[config.mk]
export PLATFORM = ihp-sg13g2
export DESIGN_NAME = cs_mux_bbm
export DESIGN_NICKNAME = d
export VERILOG_FILES = /design/src/rtl/cs_mux_pkg.sv /design/src/rtl/cs_mux_timer.sv /design/src/rtl/cs_mux_bbm.sv
export SDC_FILE = /design/constraint.sdc
export NUM_CORES = 1
export LEC_CHECK = 0
export ABC_AREA = 1
export BUFFER_PORTS_ARGS = -buffer_cell sg13g2_buf_2
export CAP_MARGIN = 5
export CORE_AREA = 20 20 83 86
export DETAILED_ROUTE_END_ITERATION = 12
export DIE_AREA = 0 0 103 106
export GPL_ROUTABILITY_DRIVEN = 0
export GPL_TIMING_DRIVEN = 0
export PLACE_DENSITY = 0.76
export REMOVE_ABC_BUFFERS = 1
export SETUP_SLACK_MARGIN = 0.4
export SYNTH_ARGS = -nofsm -noshare
export SYNTH_HDL_FRONTEND = slang
export SYNTH_SLANG_ARGS = --single-unit
[constraint.sdc]
create_clock -name aclk -period 1.35 [get_ports aclk]
set_input_delay 0 -clock aclk [delete_from_list [all_inputs] [get_ports aclk]]
set_output_delay 0 -clock aclk [all_outputs]
set_load 0.05 [all_outputs]
[src/rtl/cs_mux_pkg.sv]
// Shared types and sizing helpers for the break-before-make mux controller.
package cs_mux_pkg;

  typedef enum logic [1:0] {
    ST_IDLE  = 2'd0,
    ST_BREAK = 2'd1,
    ST_APPLY = 2'd2,
    ST_MAKE  = 2'd3
  } state_e;

  // Width of the mux index field; a single mux still gets a 1-bit field.
  function automatic int idx_w(input int num_mux);
    return (num_mux > 1) ? $clog2(num_mux) : 1;
  endfunction

  // Counter width able to hold the longer of the two phase lengths.
  function automatic int cnt_w(input int bbm, input int settle);
    return $clog2(((bbm > settle) ? bbm : settle) + 1);
  endfunction

  // Bit offset of mux k inside the packed select bus.
  function automatic int mux_field(input int k, input int sel_w);
    return k * sel_w;
  endfunction

endpackage

[src/rtl/cs_mux_timer.sv]
// Loadable down-counter with a zero flag, shared by the break and settle phases.
module cs_mux_timer #(
  parameter int CW = 4
) (
  input  logic          aclk,
  input  logic          aresetn,
  input  logic          load,
  input  logic [CW-1:0] load_val,
  output logic          zero
);

  logic [CW-1:0] cnt;

  // Load on phase entry, otherwise count down and hold at zero.
  always_ff @(posedge aclk or negedge aresetn) begin
    if (!aresetn) begin
      cnt <= '0;
    end else if (load) begin
      cnt <= load_val;
    end else if (cnt != '0) begin
      cnt <= cnt - CW'(1);
    end
  end

  assign zero = (cnt == '0);

endmodule

[src/rtl/cs_mux_bbm.sv]
// Chip-select / mux controller with break-before-make sequencing.
//
// state    | meaning
// ---------+------------------------------------------------------------
// ST_IDLE  | ready for a command; pins hold the active route (or all off)
// ST_BREAK | all enables released, waiting BBM_CYCLES before reselecting
// ST_APPLY | select of the target mux just changed; enable it next edge
// ST_MAKE  | target enabled, waiting SETTLE_CYCLES before reporting done
module cs_mux_bbm
  import cs_mux_pkg::*;
#(
  parameter int NUM_MUX       = 2,
  parameter int SEL_W         = 3,
  parameter int BBM_CYCLES    = 4,
  parameter int SETTLE_CYCLES = 8,
  parameter int MUX_IDX_W     = idx_w(NUM_MUX)
) (
  input  logic                     aclk,
  input  logic                     aresetn,
  input  logic                     cfg_valid,
  output logic                     cfg_ready,
  input  logic                     cfg_en,
  input  logic [MUX_IDX_W-1:0]     cfg_mux,
  input  logic [SEL_W-1:0]         cfg_sel,
  output logic [NUM_MUX-1:0]       oen,
  output logic [NUM_MUX*SEL_W-1:0] mux,
  output logic                     busy,
  output logic                     done,
  output logic                     err
);

  localparam int          CW        = cnt_w(BBM_CYCLES, SETTLE_CYCLES);
  localparam logic [31:0] NUM_MUX_U = 32'(NUM_MUX);

  state_e                 state, state_nxt;
  logic [MUX_IDX_W-1:0]   tgt_mux;
  logic [SEL_W-1:0]       tgt_sel;
  logic                   act_vld;
  logic [NUM_MUX-1:0]     tgt_onehot;
  logic                   cmd_acc, cmd_bad, cmd_same;
  logic                   tmr_load, tmr_zero;
  logic [CW-1:0]          tmr_val;
  logic                   ready_q, busy_q;

  // tgt_mux/tgt_sel double as the active record while act_vld is set.
  assign cmd_acc  = cfg_valid && (state == ST_IDLE);
  assign cmd_bad  = 32'(cfg_mux) >= NUM_MUX_U;
  assign cmd_same = act_vld && (cfg_mux == tgt_mux) && (cfg_sel == tgt_sel);

  // Next state and timer loads at each timed phase entry.
  always_comb begin
    state_nxt = state;
    tmr_load  = 1'b0;
    tmr_val   = '0;
    case (state)
      ST_IDLE: begin
        if (cmd_acc && !cmd_bad && cfg_en && !cmd_same) begin
          state_nxt = ST_BREAK;
          tmr_load  = 1'b1;
          tmr_val   = CW'(BBM_CYCLES - 1);
        end
      end
      ST_BREAK: begin
        if (tmr_zero) state_nxt = ST_APPLY;
      end
      ST_APPLY: begin
        state_nxt = ST_MAKE;
        tmr_load  = 1'b1;
        tmr_val   = CW'(SETTLE_CYCLES - 1);
      end
      ST_MAKE: begin
        if (tmr_zero) state_nxt = ST_IDLE;
      end
      default: state_nxt = ST_IDLE;
    endcase
  end

  // Decode the latched target index into a one-hot mask.
  always_comb begin
    tgt_onehot = '0;
    for (int k = 0; k < NUM_MUX; k++) begin
      tgt_onehot[k] = (32'(tgt_mux) == 32'(k));
    end
  end

  cs_mux_timer #(.CW(CW)) u_timer (
    .aclk     (aclk),
    .aresetn  (aresetn),
    .load     (tmr_load),
    .load_val (tmr_val),
    .zero     (tmr_zero)
  );

  // State register with registered ready/busy derived from the next state.
  always_ff @(posedge aclk or negedge aresetn) begin
    if (!aresetn) begin
      state   <= ST_IDLE;
      ready_q <= 1'b1;
      busy_q  <= 1'b0;
    end else begin
      state   <= state_nxt;
      ready_q <= (state_nxt == ST_IDLE);
      busy_q  <= (state_nxt != ST_IDLE);
    end
  end

  assign cfg_ready = ready_q;
  assign busy      = busy_q;

  // Pin drive, status pulses and the active record.
  always_ff @(posedge aclk or negedge aresetn) begin
    if (!aresetn) begin
      oen     <= '1;
      mux     <= '0;
      done    <= 1'b0;
      err     <= 1'b0;
      tgt_mux <= '0;
      tgt_sel <= '0;
      act_vld <= 1'b0;
    end else begin
      done <= 1'b0;
      err  <= 1'b0;
      case (state)
        ST_IDLE: begin
          if (cmd_acc) begin
            if (cmd_bad) begin
              err <= 1'b1;
            end else if (!cfg_en) begin
              oen     <= '1;
              done    <= 1'b1;
              act_vld <= 1'b0;
            end else if (cmd_same) begin
              done <= 1'b1;
            end else begin
              tgt_mux <= cfg_mux;
              tgt_sel <= cfg_sel;
              oen     <= '1;
              act_vld <= 1'b0;
            end
          end
        end
        ST_BREAK: begin
          // Every enable is high here, so reselecting cannot glitch a live path.
          if (tmr_zero) begin
            for (int k = 0; k < NUM_MUX; k++) begin
              if (tgt_onehot[k]) mux[mux_field(k, SEL_W) +: SEL_W] <= tgt_sel;
            end
          end
        end
        ST_APPLY: begin
          oen <= ~tgt_onehot;
        end
        ST_MAKE: begin
          if (tmr_zero) begin
            done    <= 1'b1;
            act_vld <= 1'b1;
          end
        end
        default: ;
      endcase
    end
  end

endmodule
# Word level (Yosys, flattened, before mapping)
# Index checks and enable logic that the tools add are counted.
# Widths: inputs -> output; s select.
[totals]
reg_bits = 22
inputBits = 8
output_inout_bits = 12
elab_cells = 66
[classes]
addsub = 1
eq_ne = 8
muxes = 24
bitwise = 3
reduce_logical = 19
[ops]
columns = ["operator", "count"]
rows = [
  ["$mux 2", 7],
  ["$mux 1", 9],
  ["$reduce_and 3->1", 3],
  ["$mux 4", 2],
  ["$pmux 2 s4", 1],
  ["$reduce_and 4->1", 2],
  ["$reduce_bool 2->1", 4],
  ["$pmux 1 s2", 3],
  ["$pmux 3 s2", 1],
  ["$logic_and 1x1->1", 5],
  ["$eq 2x2->1 const B", 2],
  ["$logic_not 2->1", 2],
  ["$logic_not 4->1", 1],
  ["$ne 2x2->1 const B", 2],
  ["$pmux 2 s2", 1],
  ["$reduce_bool 4->1", 1],
  ["$sub 4x1->4 const B", 1],
  ["$eq 3x3->1", 1],
  ["$ne 3x3->1 const B", 1],
  ["$eq 2x1->1 const B", 1],
  ["$not 1->1", 2],
  ["$not 2->2", 1],
  ["$eq 1x1->1", 1],
  ["$logic_not 1->1", 1],
]

# Longest topological paths before layout
# Gate-level depths: netlist (run 1).
[depth]
depth_word = 8
mapped_depth = 10

# Hierarchy
# From an unflattened synthesis (run 1), not the netlist that was laid out.
[unflattened]
cells_unflattened = 115
hier_area_um2 = 1874.3
[modules_own_cells]
columns = ["mod", "n_inst", "cells_per_inst", "area_each_um2", "seq_area_each_um2"]
rows = [
  ["cs_mux_bbm", 1, 89, 1493.3, 881.8],
  ["cs_mux_timer", 1, 26, 381.0, 196.0],
]

# Worst setup path after synthesis (run 1)
# OpenSTA, ideal clock, no wires.
[synth_path]
path_kind = "register to register"
startpoint = "register tgt_mux"
endpoint = "register tgt_sel[0]"
setup_ns = 0.123
arrival_time_ns = 0.782
slack_ns = 0.445
path_stages_with_launch = 10
path_buffers = 1
period_less_slack_ns = 0.905
path_cell_list = "dfrbpq_1 inv_4 nor2_1 nor2_1 nor2b_2 nand2_2 nand3_1 buf_4 nor2_1 a21oi_1"
[synth_via]
elab_chain_cells = 5
[synth_lines]
columns = ["item", "line", "source"]
rows = [
  ["from (decl)", "cs_mux_bbm.sv:36", "logic [MUX_IDX_W-1:0] tgt_mux;"],
  ["from (signal assigned)", "cs_mux_bbm.sv:135", "tgt_mux <= cfg_mux;"],
  ["$eq 1x1->1", "cs_mux_bbm.sv:48", "assign cmd_same = act_vld && (cfg_mux == tgt_mux) && (cfg_sel == tgt_sel);"],
  ["$logic_and 1x1->1 (2 in series)", "cs_mux_bbm.sv:48", ""],
  ["$not 1->1 (no line)", "n/a", ""],
  ["$reduce_and 4->1 (no line)", "n/a", ""],
  ["to (signal assigned)", "cs_mux_bbm.sv:136", "tgt_sel <= cfg_sel;"],
  ["to (decl)", "cs_mux_bbm.sv:37", "logic [SEL_W-1:0] tgt_sel;"],
]
# Every way passes these cells.
# A chain may end at the register's enable or synchronous reset.

# Worst setup path in the final report (run 1)
[layout_path]
startpoint = "register tgt_sel[0]"
endpoint = "register u_timer.cnt[1]"
[layout_via]
elab_chain_cells = 7
elab_cells_between_ends = 10
cone_classes = "1 x eq/ne; 5 x mux; 4 x reduce/logical"
[layout_lines]
columns = ["item", "line", "source"]
rows = [
  ["$eq 3x3->1 (*)", "cs_mux_bbm.sv:48", ""],
  ["$logic_and 1x1->1 (*)", "cs_mux_bbm.sv:48", ""],
  ["$logic_not 1->1 (*)", "cs_mux_bbm.sv:57", "if (cmd_acc && !cmd_bad && cfg_en && !cmd_same) begin"],
  ["$logic_and 1x1->1 (*)", "cs_mux_bbm.sv:57", ""],
  ["$mux 2 or $mux 1 (tied branches)", "cs_mux_bbm.sv:57", ""],
  ["$pmux 3 s2 or $pmux 1 s2 (tied branches)", "cs_mux_bbm.sv:55", "case (state)"],
  ["$mux 4 or $reduce_bool 2->1 (tied branches)", "n/a", ""],
  ["to (signal assigned)", "cs_mux_timer.sv:19", "cnt <= load_val;"],
  ["to (signal assigned)", "cs_mux_timer.sv:21", "cnt <= cnt - CW'(1);"],
  ["to (decl)", "cs_mux_timer.sv:12", "logic [CW-1:0] cnt;"],
]
# Mark *: on every way between the ends. The rest lies on a longest branch, timed or not.

==> metrics.log, run 1 <==
INFO  metric run_status = completed
INFO  metric yosysSeqAreaShare = 0.593
INFO  metric clock_tree_root_buffer_cell = buf_2
INFO  metric wire_length_of_the_first_global_routing_pass = approximately 5100 um
INFO  metric setup_violations = 0
INFO  metric max_freq = between 900 and 1000 MHz
INFO  metric antenna-diode-count = 0
INFO  metric endpoint_kind = flip-flop
INFO  metric detail_route.iter0.violations = 56
INFO  metric numClockSinks = 22
INFO  metric ordered_list_of_cells_on_the_worst_path = inv_2 -> nand2_1 -> nand3_1 -> nor2b_2 -> nand2_2 -> nand3_1 -> buf_4 -> nand2_2 -> a21o_1
INFO  metric worst-slew-pin-transition = 237 ps
INFO  metric timing.max_slew.rel_slack = 0.905
INFO  metric finish.utilization = 0.608
INFO  metric netSwitchingPower = 0.834 mW
INFO  metric die-height = between 100 and 150 um
INFO  metric maximum_count_of_clock_buffers_along_a_single_path = 2
INFO  metric first_global_vias = between 800 and 900
INFO  metric final_layout_size_suffix_gt1_frac = 0.316
INFO  metric holdCritPathClass = input pin to flip-flop
INFO  metric h-tree-depth = 2
INFO  metric unrepaired_setup_endpoints_after_global_routing = yes
INFO  metric grt_use_total = 0.0438
INFO  metric wirelength = about 3300 um
INFO  metric pwr-share-seq = 0.547
INFO  metric routedLengthmetal2 = between 1500 and 2000 um
INFO  metric grt_max_degree = 9
INFO  metric critPathMaxFanout = 7
INFO  metric critical_path.slowest_cell = dfrbpq_1
INFO  metric grt_remaining_overflow = 0
INFO  metric tritoncts = built
INFO  metric place_inst = approximately 130
INFO  metric crit_path_required_time = 1430 ps
INFO  metric cell_family_contributing_the_most_delay_on_the_critical_path = simple AND/OR/NAND/NOR gates
INFO  metric internal-power = 1.68 mW
INFO  metric routed-wl-metal4 = ~34 um
INFO  metric cts_buffers = 5
INFO  metric final_critical_delay_including_setup_and_external_delays = 1010 ps
INFO  metric routed-via-count = 854
INFO  metric layout.nets = 163
INFO  metric io_buffers = 18
INFO  metric clock-skew-final = between 10 and 15 ps
INFO  metric firstDrtPassIters = 4
INFO  metric clock_power_share = 0.087
INFO  metric pin_count = 20
INFO  metric dr_wl_cell = between 20 and 25 um
INFO  metric power.density = 1090 nW/um^2
INFO  metric tns = 0 ps
INFO  metric drt_drc = 0
INFO  metric metal3RoutedLength = ~1400 um
INFO  metric post_layout_nonfiller_instances = about 160
INFO  metric most-common-layout-cells = buf_2, nand2_1, dfrbpq_1, buf_1
INFO  metric synth.distinct_cells = 22
INFO  metric synthesis.area_per_instance = approximately 17 sq um
INFO  metric filler_cell_count = 213
INFO  metric starting_density_of_the_core = 0.481
INFO  metric p_leak = 104 nW
INFO  metric clk-insertion-delay-late = approximately 200 ps
INFO  metric ys_ff_latch = 22
INFO  metric yosys_warnings = 1
INFO  metric power.ir.vdd_worst = 3210 uV
INFO  metric multi_input_area = 684 sq um
INFO  metric p_comb_frac = 0.366
INFO  metric worstSetupStartpointType = flip-flop
INFO  metric area_delta_synth_final = 26.3%
INFO  metric arrival = 1090 ps
INFO  metric mapped_area = around 1800 sq um
INFO  metric final_common_cell = buf_2
INFO  metric rows = 16
INFO  metric design.die.area = 10,900 sq um
INFO  metric antenna_left = 0
INFO  metric detail_route.vias_per_cell = 5.51
INFO  metric min_period_over_period = 0.746
INFO  metric clock_transition_at_the_register_clock_pins_on_the_worst_setup_and_hold_paths_after_cts = roughly 70 ps
INFO  metric crit_buf_inv = 2
INFO  metric area_inside_the_core_boundary = between 3000 and 4000 sq um
INFO  metric timing.critical_path.slowest_cell_delay = roughly 200 ps
INFO  metric power_switching_share = 0.332
INFO  metric timing.max_cap.violations = 0
INFO  metric finalMaxSlewViolations = 0
INFO  metric antenna_found_initial = 0
INFO  metric fp.dieW = around 100 um
INFO  metric synth_cells = 107
INFO  metric place.detailed.hpwl = ~2200 um
INFO  metric pins_over_their_fanout_limit = 0
INFO  metric well_tap_count = 0
INFO  metric layout.area.seq = 1080 sq um
INFO  metric timing_hold_violations_final = 0
INFO  metric critical_path_class = flip-flop to flip-flop
## synth_stat cells
| cell | number | area, sq um |
|---|---|---|
| a21o_1 | 1 | 12.7 |
| inv_4 | 1 | 10.9 |
| a21oi_1 | 4 | 36.3 |
| inv_1 | 6 | 32.7 |
| xnor2_1 | 1 | 14.5 |
| nand2_2 | 5 | 54.4 |
| tielo | 1 | 7.26 |
| xor2_1 | 2 | 29.0 |
| nor3_2 | 2 | 32.7 |
| inv_2 | 2 | 14.5 |
| nor3_1 | 1 | 9.07 |
| nor2b_2 | 1 | 12.7 |
| nand3_1 | 7 | 63.5 |
| dfrbpq_1 | 22 | 1080 |
| buf_1 | 1 | 7.26 |
| buf_4 | 1 | 14.5 |
| and2_1 | 1 | 9.07 |
| nand2b_1 | 3 | 27.2 |
| nand2_1 | 26 | 189 |
| nor2_2 | 2 | 21.8 |
| o21ai_1 | 9 | 81.6 |
| nor2_1 | 8 | 58.1 |
## registers in the layout, summed over array words and instances, names as in the netlist
register	cells
act_vld	1
busy	1
cfg_ready	1
done	1
mux	6
oen	2
state	2
tgt_mux	1
tgt_sel	3
u_timer.cnt	4
## path summary, 6_finish.rpt
kind	startpoint	to	slack, ps	cells past startpoint
min in group asynchronous	aresetn	u_timer.cnt[2]	110	2
hold reg to reg	mux[3]	mux[3]	290	2
hold / removal	cfg_en	done	30	4
setup reg to reg	tgt_sel[0]	u_timer.cnt[1]	340	9
max in group asynchronous	aresetn	mux[0]	920	3
setup / recovery	tgt_sel[0]	u_timer.cnt[1]	340	9
## cell families after synthesis
| logic type | count (synthesis) | share of synthesized area |
|---|---|---|
| buffers and inverters | 11 | 0.0440 |
| AOI/OAI and AO/OA | 14 | 0.0719 |
| and+or+nand+nor | 56 | 0.263 |
| other | 1 | 0.00400 |
| DFF | 22 | 0.593 |
| xor gates and xnor gates | 3 | 0.0240 |
## tightest hold or removal path: stages
cell	delay (ps)
buf_2	70
nand2_1	60
nand2_1	40
nand2_1	40
## stage by stage
| step | power [mW] | setup slack, ps | hold slack, ps | cell area, sq um |
|---|---|---|---|---|
| floorplan | 1.96 | 328 | 97.0 | 1790 |
| global placement | 2.15 | 161 | 191 | 1960 |
| detailed placement | 2.19 | 274 | 197 | 2000 |
| CTS | 2.46 | 392 | 14.0 | 2210 |
| global route | 2.63 | 271 | 34.3 | 2290 |
| finish | 2.51 | 344 | 31.9 | 2290 |
## power by group through the flow
stage          sequential (mW)  clock, mW  combinational, mW
2_1_floorplan             1.56          0              0.400
5_1_grt                   1.39      0.248              0.995
3_3_place_gp              1.39          0              0.763
3_5_place_dp              1.40          0              0.789
6_report                  1.37      0.218              0.919
4_1_cts                   1.37      0.223              0.869
## routing by layer
metal / global-route usage / vias to the layer above / part of all wire
Metal1: - / 450 / -
Metal5: 0 / - / 0
Metal4: 0 / 0 / 0.010
Metal3: 0.0642 / 6 / 0.41
Metal2: 0.120 / 398 / 0.58
## final cells by class
cell class | instances | area share
repair buffers | 43 | 0.176
inverters | 9 | 0.0253
flip-flops and latches | 22 | 0.472
clock inverters | 2 | 0.00475
clock buffers | 5 | 0.0198
multi-input cells | 73 | 0.298
tie cells | 1 | 0.00316
## what timing repair did
| action | 4_1_cts | 5_1_grt |
|---|---|---|
| setup buffers | 10 | 5 |
| endpoints found under the hold margin | 4 | 0 |
| pin swaps | 6 | 6 |
| hold buffers | 4 | 0 |
| endpoints found under the setup margin | 19 | 20 |
| gates resized for setup | 6 | 9 |
| cloned | 0 | 0 |
Power figures use the tool's default switching activity.
==> run 2: changes to the inputs <==
--- a/config.mk
+++ b/config.mk
@@ -13,7 +13,7 @@
 export DIE_AREA = 0 0 103 106
 export GPL_ROUTABILITY_DRIVEN = 0
 export GPL_TIMING_DRIVEN = 0
-export PLACE_DENSITY = 0.76
+export PLACE_DENSITY = 0.79
 export REMOVE_ABC_BUFFERS = 1
 export SETUP_SLACK_MARGIN = 0.4
 export SYNTH_ARGS = -nofsm -noshare
==> constraint.sdc (replaced) <==
create_clock -name aclk -period 0.86 [get_ports aclk]
set_input_delay 0 -clock aclk [delete_from_list [all_inputs] [get_ports aclk]]
set_output_delay 0 -clock aclk [all_outputs]
set_load 0.05 [all_outputs]
==> metrics.log, run 2 (synthesized netlist as in run 1, its figures left out) <==
INFO  metric run_status = complete, but fails checks
INFO  metric violations_in_the_final_reports = negative setup slack
INFO  metric unrepaired_setup_endpoints_after_global_routing = yes
INFO  metric largest-register = mux
INFO  metric firstDrtPassIters = 4 (unchanged)
INFO  metric cp_num_cells = 10 (+1)
INFO  metric postLayoutCellArea = 2650 sq um (+16%)
INFO  metric placed_area = 1990 sq um (-0.36%)
INFO  metric pin_count = 20 (unchanged)
INFO  metric routed-via-count = 976 (+14%)
INFO  metric power.ir.vdd_worst = 12,400 uV (+290%)
INFO  metric post_layout_nonfiller_instances = 168 (+8.4%)
INFO  metric drt_drc = 0 (unchanged)
INFO  metric worst-r2r-cell-count = 10 (+1)
INFO  metric detail_route.iter0.violations = 65 (+16%)
INFO  metric h-tree-depth = 2 (unchanged)
INFO  metric io_buffers = 18 (unchanged)
INFO  metric report.power.total = 4.60 mW (+83%)
INFO  metric final_layout_size_suffix_gt1_frac = 0.518 (+0.202)
INFO  metric regToRegEndpoint = tgt_sel[1]
INFO  metric detail_route.vias_per_cell = 5.81 (+5.4%)
INFO  metric tritoncts = built
INFO  metric cell_family_contributing_the_most_delay_on_the_critical_path = simple AND/OR/NAND/NOR gates
INFO  metric timing.critical_path.slowest_cell_delay = 220 ps (+20 ps)
INFO  metric biggestRegsByFlops = mux (6), u_timer.cnt (4), tgt_sel (3)
INFO  metric max_freq = 976 MHz (-1.8%)
INFO  metric grt_remaining_overflow = 0 (unchanged)
INFO  metric pwr-share-seq = 0.490 (-0.057)
INFO  metric worst-slew-pin-transition = 248 ps (+11.4 ps)
INFO  metric critical_path.slowest_cell = dfrbpq_2
INFO  metric hp-start = cfg_mux
INFO  metric timing.max_slew.rel_slack = 0.901 (-0.00454)
INFO  metric filler_cell_count = 162 (-24%)
INFO  metric power_switching_share = 0.324 (-0.00877)
INFO  metric rows = 16 (unchanged)
INFO  metric wirelength = 3910 um (+17%)
INFO  metric crit_buf_inv = 3 (+1)
INFO  metric clock_power_share = 0.073 (-0.014)
INFO  metric timing_hold_violations_final = 0 (unchanged)
INFO  metric setup_violations = 20 (+20)
INFO  metric arrival = 1100 ps (about the same)
INFO  metric ordered_list_of_cells_on_the_worst_path = inv_4 -> nand2_2 -> nand3_1 -> nor2b_2 -> nand2_2 -> nand3_1 -> buf_4 -> buf_1 -> nor2_2 -> a21oi_2
INFO  metric clk-insertion-delay-late = 190 ps (about the same)
INFO  metric wire_length_of_the_first_global_routing_pass = 5700 um (+11%)
INFO  metric holdPathStages = 3 (-1)
INFO  metric holdCritPathClass = input pin to flip-flop
INFO  metric starting_density_of_the_core = 0.481 (unchanged)
INFO  metric endpoint_kind = flip-flop
INFO  metric regToRegStartpoint = tgt_mux
INFO  metric design.die.area = 10,900 sq um (unchanged)
INFO  metric area_inside_the_core_boundary = 3770 sq um (unchanged)
INFO  metric flip_flop_count_of_the_largest_register_after_layout = 6 (unchanged)
INFO  metric maximum_count_of_clock_buffers_along_a_single_path = 2 (unchanged)
INFO  metric layout.area.seq = 1100 sq um (+1.8%)
INFO  metric antenna-diode-count = 0 (unchanged)
INFO  metric final_critical_delay_including_setup_and_external_delays = 1030 ps (+18.6 ps)
INFO  metric fp.dieW = 103 um (unchanged)
INFO  metric critical_path_class = flip-flop to flip-flop
INFO  metric first_global_vias = 903 (+4.4%)
INFO  metric internal-power = 3.11 mW (+86%)
INFO  metric grt_max_degree = 9 (unchanged)
INFO  metric min_period_over_period = 1.19 (+0.446)
INFO  metric clock_transition_at_the_register_clock_pins_on_the_worst_setup_and_hold_paths_after_cts = 70 ps (about the same)
INFO  metric cts_buffers = 5 (unchanged)
INFO  metric multi_input_area = 751 sq um (+9.8%)
INFO  metric netSwitchingPower = 1.49 mW (+79%)
INFO  metric place.detailed.hpwl = 2210 um (-0.25%)
INFO  metric p_comb_frac = 0.437 (+0.071)
INFO  metric layout.nets = 176 (+8.0%)
INFO  metric place_inst = 128 (-0.78%)
INFO  metric routed-wl-metal4 = 81 um (+140%)
INFO  metric dr_wl_cell = 23.3 um (+7.8%)
INFO  metric routedLengthmetal2 = 2400 um (+24%)
INFO  metric p_leak = 96.6 nW (-7.0%)
INFO  metric grt_use_total = 0.0492 (+0.00539)
INFO  metric final_common_cell = buf_1
INFO  metric post-route-worst-setup-slack = -165 ps (-509 ps)
INFO  metric antenna_left = 0 (unchanged)
INFO  metric regToRegSetupSlack = -170 ps (-510 ps)
INFO  metric die-height = 106 um (unchanged)
INFO  metric pins_over_their_fanout_limit = 0 (unchanged)
INFO  metric min_delay_worst_endpoint = tgt_mux
INFO  metric timing.max_cap.violations = 0 (unchanged)
INFO  metric clock_tree_root_buffer_cell = buf_2
INFO  metric worstSetupStartpointType = flip-flop
INFO  metric finalMaxSlewViolations = 0 (unchanged)
INFO  metric metal3RoutedLength = 1430 um (+3.3%)
INFO  metric most-common-layout-cells = buf_1, nand2_2, buf_2, dfrbpq_2, buf_8
INFO  metric well_tap_count = 0 (unchanged)
INFO  metric crit_path_required_time = 940 ps (-490 ps)
INFO  metric critPathMaxFanout = 7 (unchanged)
INFO  metric area_delta_synth_final = 46.1%
INFO  metric antenna_found_initial = 0 (unchanged)
INFO  metric power.density = 1740 nW/um^2 (+59%)
INFO  metric clock-skew-final = 5.44 ps (-6.61 ps)
INFO  metric numClockSinks = 22 (unchanged)
-- run 2: cell count changes in the layout (fill, tap and decap cells not counted), moves of 5 or more --
cell,previous run,this run
buf_8,1,13
dfrbpq_1,19,8
dfrbpq_2,3,14
nand2_1,22,12
nand2_2,9,19
buf_1,19,27
buf_2,23,18
-- run 2: how the worst max path moves through the flow --
| stage | from | endpoint | slack [ps] |
|---|---|---|---|
| final | tgt_mux | tgt_sel[1] | -170 |
| after global routing | tgt_mux | tgt_sel[1] | -230 |
| after CTS | tgt_mux | u_timer.cnt[1] | -100 |
| after detailed placement | tgt_mux | u_timer.cnt[1] | -240 |
| after global placement | tgt_mux | u_timer.cnt[1] | -320 |
| after floorplan | tgt_mux | u_timer.cnt[1] | -160 |
-- run 2: timing repair --
item                                   in CTS  in global routing
setup endpoints to repair                  33                 33
endpoints found under the hold margin       4                  3
pin swaps                                   6                 14
gates resized for setup                    47                 30
hold buffers                                1                  1
setup buffers                              21                 10
-- run 2: worst min-delay path: stages --
cell and delay [ps]:
buf_2 80, nor2_2 60, a21oi_2 30
-- run 2: area by class of cell --
cell class / count / share of cell area
clock buffer: 5 / 0.0171
clock inverter: 2 / 0.00410
inverter: 9 / 0.0253
multi-input combinational: 73 / 0.283
sequential: 22 / 0.416
tie: 1 / 0.00274
timing repair buffer: 56 / 0.252
-- run 2: routing by layer --
layer,track usage,vias to the layer above,share of wire
Metal1,-,475,-
Metal2,0.144,479,0.61
Metal3,0.0648,22,0.37
Metal4,0,0,0.021
Metal5,0,-,0
-- run 2: stage by stage --
stage               worst slack, ps  TNS [ps]  hold WS, ps  utilization
finish                         -165     -2380         10.7        0.703
global route                   -225     -3410        -10.7        0.703
CTS                           -96.2     -1300        -18.5        0.648
detailed placement             -236     -2290          193        0.528
global placement               -318     -3480          190        0.519
floorplan                      -162     -1300         97.0            -
-- run 2: power by group through the flow --
stage | clock network [mW] | logic [mW] | registers (mW)
finish | 0.336 | 2.01 | 2.25
global route | 0.387 | 2.16 | 2.28
CTS | 0.343 | 1.79 | 2.22
detailed placement | 0 | 1.24 | 2.20
global placement | 0 | 1.20 | 2.18
floorplan | 0 | 0.628 | 2.45
==> run 3: changes to the inputs <==
--- a/config.mk
+++ b/config.mk
@@ -5,15 +5,14 @@
 export SDC_FILE = /design/constraint.sdc
 export NUM_CORES = 1
 export LEC_CHECK = 0
-export ABC_AREA = 1
 export BUFFER_PORTS_ARGS = -buffer_cell sg13g2_buf_2
-export CAP_MARGIN = 5
+export CAP_MARGIN = 0
 export CORE_AREA = 20 20 83 86
 export DETAILED_ROUTE_END_ITERATION = 12
 export DIE_AREA = 0 0 103 106
 export GPL_ROUTABILITY_DRIVEN = 0
 export GPL_TIMING_DRIVEN = 0
-export PLACE_DENSITY = 0.79
+export PLACE_DENSITY = 0.77
 export REMOVE_ABC_BUFFERS = 1
 export SETUP_SLACK_MARGIN = 0.4
 export SYNTH_ARGS = -nofsm -noshare
==> metrics.log, run 3 <==
INFO  metric holdCritPathClass = input pin to flip-flop
INFO  metric starting_density_of_the_core = 0.475 (-0.00625)
INFO  metric endpoint_kind = flip-flop
INFO  metric max_freq = 1090 MHz (+12%)
INFO  metric synth_top_area_cell = dfrbpq_1
INFO  metric worstSetupStartpointType = flip-flop
INFO  metric multi_input_area = 693 sq um (-7.7%)
INFO  metric synthesis.area_per_instance = 21.1 sq um (+24%)
INFO  metric synth.mux.area_fraction = 0.112 (+0.112)
INFO  metric violations_in_the_final_reports = negative hold slack, negative setup slack
INFO  metric clock_transition_at_the_register_clock_pins_on_the_worst_setup_and_hold_paths_after_cts = 70 ps (about the same)
INFO  metric numClockSinks = 22 (unchanged)
INFO  metric fraction_of_the_mapped_netlist_area_in_compound_gates = 0.0445 (-0.0274)
INFO  metric synthFlopType = dfrbpq_1
INFO  metric routed-via-count = 801 (-18%)
INFO  metric well_tap_count = 0 (unchanged)
INFO  metric run_status = complete, but fails checks
INFO  metric routedLengthmetal2 = 2190 um (-8.5%)
INFO  metric clock-skew-final = 8.82 ps (+3.38 ps)
INFO  metric most-common-layout-cells = buf_1, dfrbpq_2, buf_2, buf_8, mux2_1
INFO  metric p_leak = 97.8 nW (+1.2%)
INFO  metric synth.distinct_cells = 27 (+23%)
INFO  metric place_inst = 104 (-19%)
INFO  metric filler_cell_count = 181 (+12%)
INFO  metric yosys.area_share.xor_xnor = 0.0405 (+0.0165)
INFO  metric clock_power_share = 0.072 (about the same)
INFO  metric synth_cells = 85 (-21%)
INFO  metric grt_use_total = 0.0458 (-0.00347)
INFO  metric detail_route.iter0.violations = 34 (-48%)
INFO  metric clk-insertion-delay-late = 200 ps (about the same)
INFO  metric setup_violations = 11 (-45%)
INFO  metric yosysSeqAreaShare = 0.601 (+0.00781)
INFO  metric antenna-diode-count = 0 (unchanged)
INFO  metric fp.dieW = 103 um (unchanged)
INFO  metric post-synth-top-area-fraction = 0.601 (+0.00781)
INFO  metric netSwitchingPower = 1.38 mW (-7.6%)
INFO  metric dr_wl_cell = 24.2 um (+4.0%)
INFO  metric layout.nets = 155 (-12%)
INFO  metric rows = 16 (unchanged)
INFO  metric power.density = 1810 nW/um^2 (+4.2%)
INFO  metric antenna_left = 0 (unchanged)
INFO  metric pins_over_their_fanout_limit = 0 (unchanged)
INFO  metric die-height = 106 um (unchanged)
INFO  metric synth_comb_area_leader = simple AND/OR/NAND/NOR gates
INFO  metric cell_with_the_most_instances_after_synthesis = dfrbpq_1
INFO  metric post-route-worst-setup-slack = -59.2 ps (+106 ps)
INFO  metric p_comb_frac = 0.434 (-0.003)
INFO  metric drt_drc = 0 (unchanged)
INFO  metric antenna_found_initial = 0 (unchanged)
INFO  metric crit_path_required_time = 940 ps (about the same)
INFO  metric pwr-share-seq = 0.494 (+0.004)
INFO  metric io_buffers = 18 (unchanged)
INFO  metric synth_simple_gate_area_frac = 0.173 (-0.0897)
INFO  metric arrival = 1000 ps (-100 ps)
INFO  metric metal3RoutedLength = 1360 um (-5.1%)
INFO  metric internal-power = 3.22 mW (+3.5%)
INFO  metric unrepaired_setup_endpoints_after_global_routing = yes
INFO  metric final_critical_delay_including_setup_and_external_delays = 919 ps (-106 ps)
INFO  metric power_switching_share = 0.299 (-0.0242)
INFO  metric synthTopCellsByArea = dfrbpq_1, mux2_1, nand2_1
INFO  metric maximum_count_of_clock_buffers_along_a_single_path = 2 (unchanged)
INFO  metric finalMaxSlewViolations = 0 (unchanged)
INFO  metric first_global_vias = 844 (-6.5%)
INFO  metric post_layout_nonfiller_instances = 147 (-13%)
INFO  metric timing.max_cap.violations = 0 (unchanged)
INFO  metric top_layer = Metal4
INFO  metric final_common_cell = buf_1
INFO  metric cts_buffers = 5 (unchanged)
INFO  metric critical_path_class = flip-flop to flip-flop
INFO  metric largest-register = mux
INFO  metric grt_remaining_overflow = 0 (unchanged)
INFO  metric final_layout_size_suffix_gt1_frac = 0.429 (-0.0893)
INFO  metric mapped_area = 1790 sq um (-1.3%)
INFO  metric grt_max_degree = 9 (unchanged)
INFO  metric design.die.area = 10,900 sq um (unchanged)
INFO  metric area_delta_synth_final = 41.9%
INFO  metric pin_count = 20 (unchanged)
INFO  metric critPathMaxFanout = 4 (-3)
INFO  metric min_period_over_period = 1.07 (-0.123)
INFO  metric h-tree-depth = 2 (unchanged)
INFO  metric area_inside_the_core_boundary = 3770 sq um (unchanged)
INFO  metric power.ir.vdd_worst = 25,100 uV (+100%)
INFO  metric timing_hold_violations_final = 1 (+1)
INFO  metric detail_route.vias_per_cell = 5.45 (-6.2%)
INFO  metric wire_length_of_the_first_global_routing_pass = 5300 um (-7.0%)
INFO  metric worst_hold_check_slack = -2.82 ps (-13.6 ps)
INFO  metric yosys_warnings = 1 (unchanged)
INFO  metric tritoncts = built
INFO  metric routed-wl-metal4 = 7 um (-91%)
INFO  metric firstDrtPassIters = 2 (-2)
INFO  metric timing.max_slew.rel_slack = 0.906 (+0.00515)
INFO  metric worst-slew-pin-transition = 235 ps (-12.9 ps)
INFO  metric layout.area.seq = 1110 sq um (+0.66%)
INFO  metric wirelength = 3560 um (-9.0%)
INFO  metric ys_ff_latch = 22 (unchanged)
INFO  metric biggestRegsByFlops = mux (6), u_timer.cnt (4), tgt_sel (3)
INFO  metric flip_flop_count_of_the_largest_register_after_layout = 6 (unchanged)
INFO  metric clock_tree_root_buffer_cell = buf_2
INFO  metric yosys-top-cells-count = dfrbpq_1, mux2_1, nand2_1
-- run 3: what timing repair did --
| item | in CTS | in global routing |
|---|---|---|
| setup buffers | 21 | 12 |
| setup endpoints to repair | 49 | 33 |
| pin swaps | 15 | 9 |
| gates resized for setup | 49 | 6 |
| hold buffers | 0 | 3 |
| hold endpoints to repair | 0 | 5 |
-- run 3: through the flow --
step                      power, mW  worst slack (ps)  instance area [sq um]  utilization  TNS, ps
after floorplan                3.13              -115                   1770            -     -495
after global placement         3.43              -256                   1930        0.513    -2240
after detailed placement       3.48              -319                   1960        0.518    -2970
after CTS                      4.39             -28.5                   2390        0.634    -97.6
after global routing           4.81              -119                   2540        0.674    -1120
final                          4.60             -59.2                   2540        0.674     -474
-- run 3: path summary, 6_finish.rpt --
| kind | start | end | slack [ps] | cells after the start |
|---|---|---|---|---|
| setup / recovery | u_timer.cnt[0] | mux[3] | -60 | 5 |
| hold / removal | cfg_valid | done | -3 | 3 |
| setup reg to reg | u_timer.cnt[0] | mux[3] | -60 | 5 |
| hold reg to reg | tgt_sel[1] | tgt_sel[1] | 350 | 1 |
| max in group asynchronous | aresetn | busy | 420 | 3 |
| min in group asynchronous | aresetn | mux[4] | 230 | 2 |
-- run 3: logic make-up after synthesis --
group	Yosys count
simple gates	32
xor+xnor	5
compound gates	8
mux	11
flops	22
buf+inv	6
other cells	1
-- run 3: final cells by class --
| cell class | instances | share of cell area |
|---|---|---|
| sequential | 22 | 0.437 |
| multi-input combinational | 56 | 0.272 |
| timing repair buffer | 57 | 0.255 |
| clock buffer | 5 | 0.0178 |
| inverter | 4 | 0.0107 |
| clock inverter | 2 | 0.00428 |
| tie | 1 | 0.00285 |
-- run 3: critical path, stage by stage (launching register included) --
cell and delay, ps:
dfrbpq_2 200, nor2_2 100, and3_1 170, nand3b_1 100, buf_4 100, mux2_1 130
-- run 3: power by group through the flow --
stage	Clock, mW	Sequential (mW)	Combinational, mW
2_1_floorplan	0	2.45	0.683
3_5_place_dp	0	2.24	1.24
6_report	0.331	2.27	1.99
4_1_cts	0.333	2.27	1.78
5_1_grt	0.371	2.30	2.14
3_3_place_gp	0	2.22	1.20
-- run 3: metal layers --
layer,vias up,track usage
Metal4,0,0
Metal2,366,0.131
Metal3,6,0.0625
Metal5,-,0
Metal1,429,-
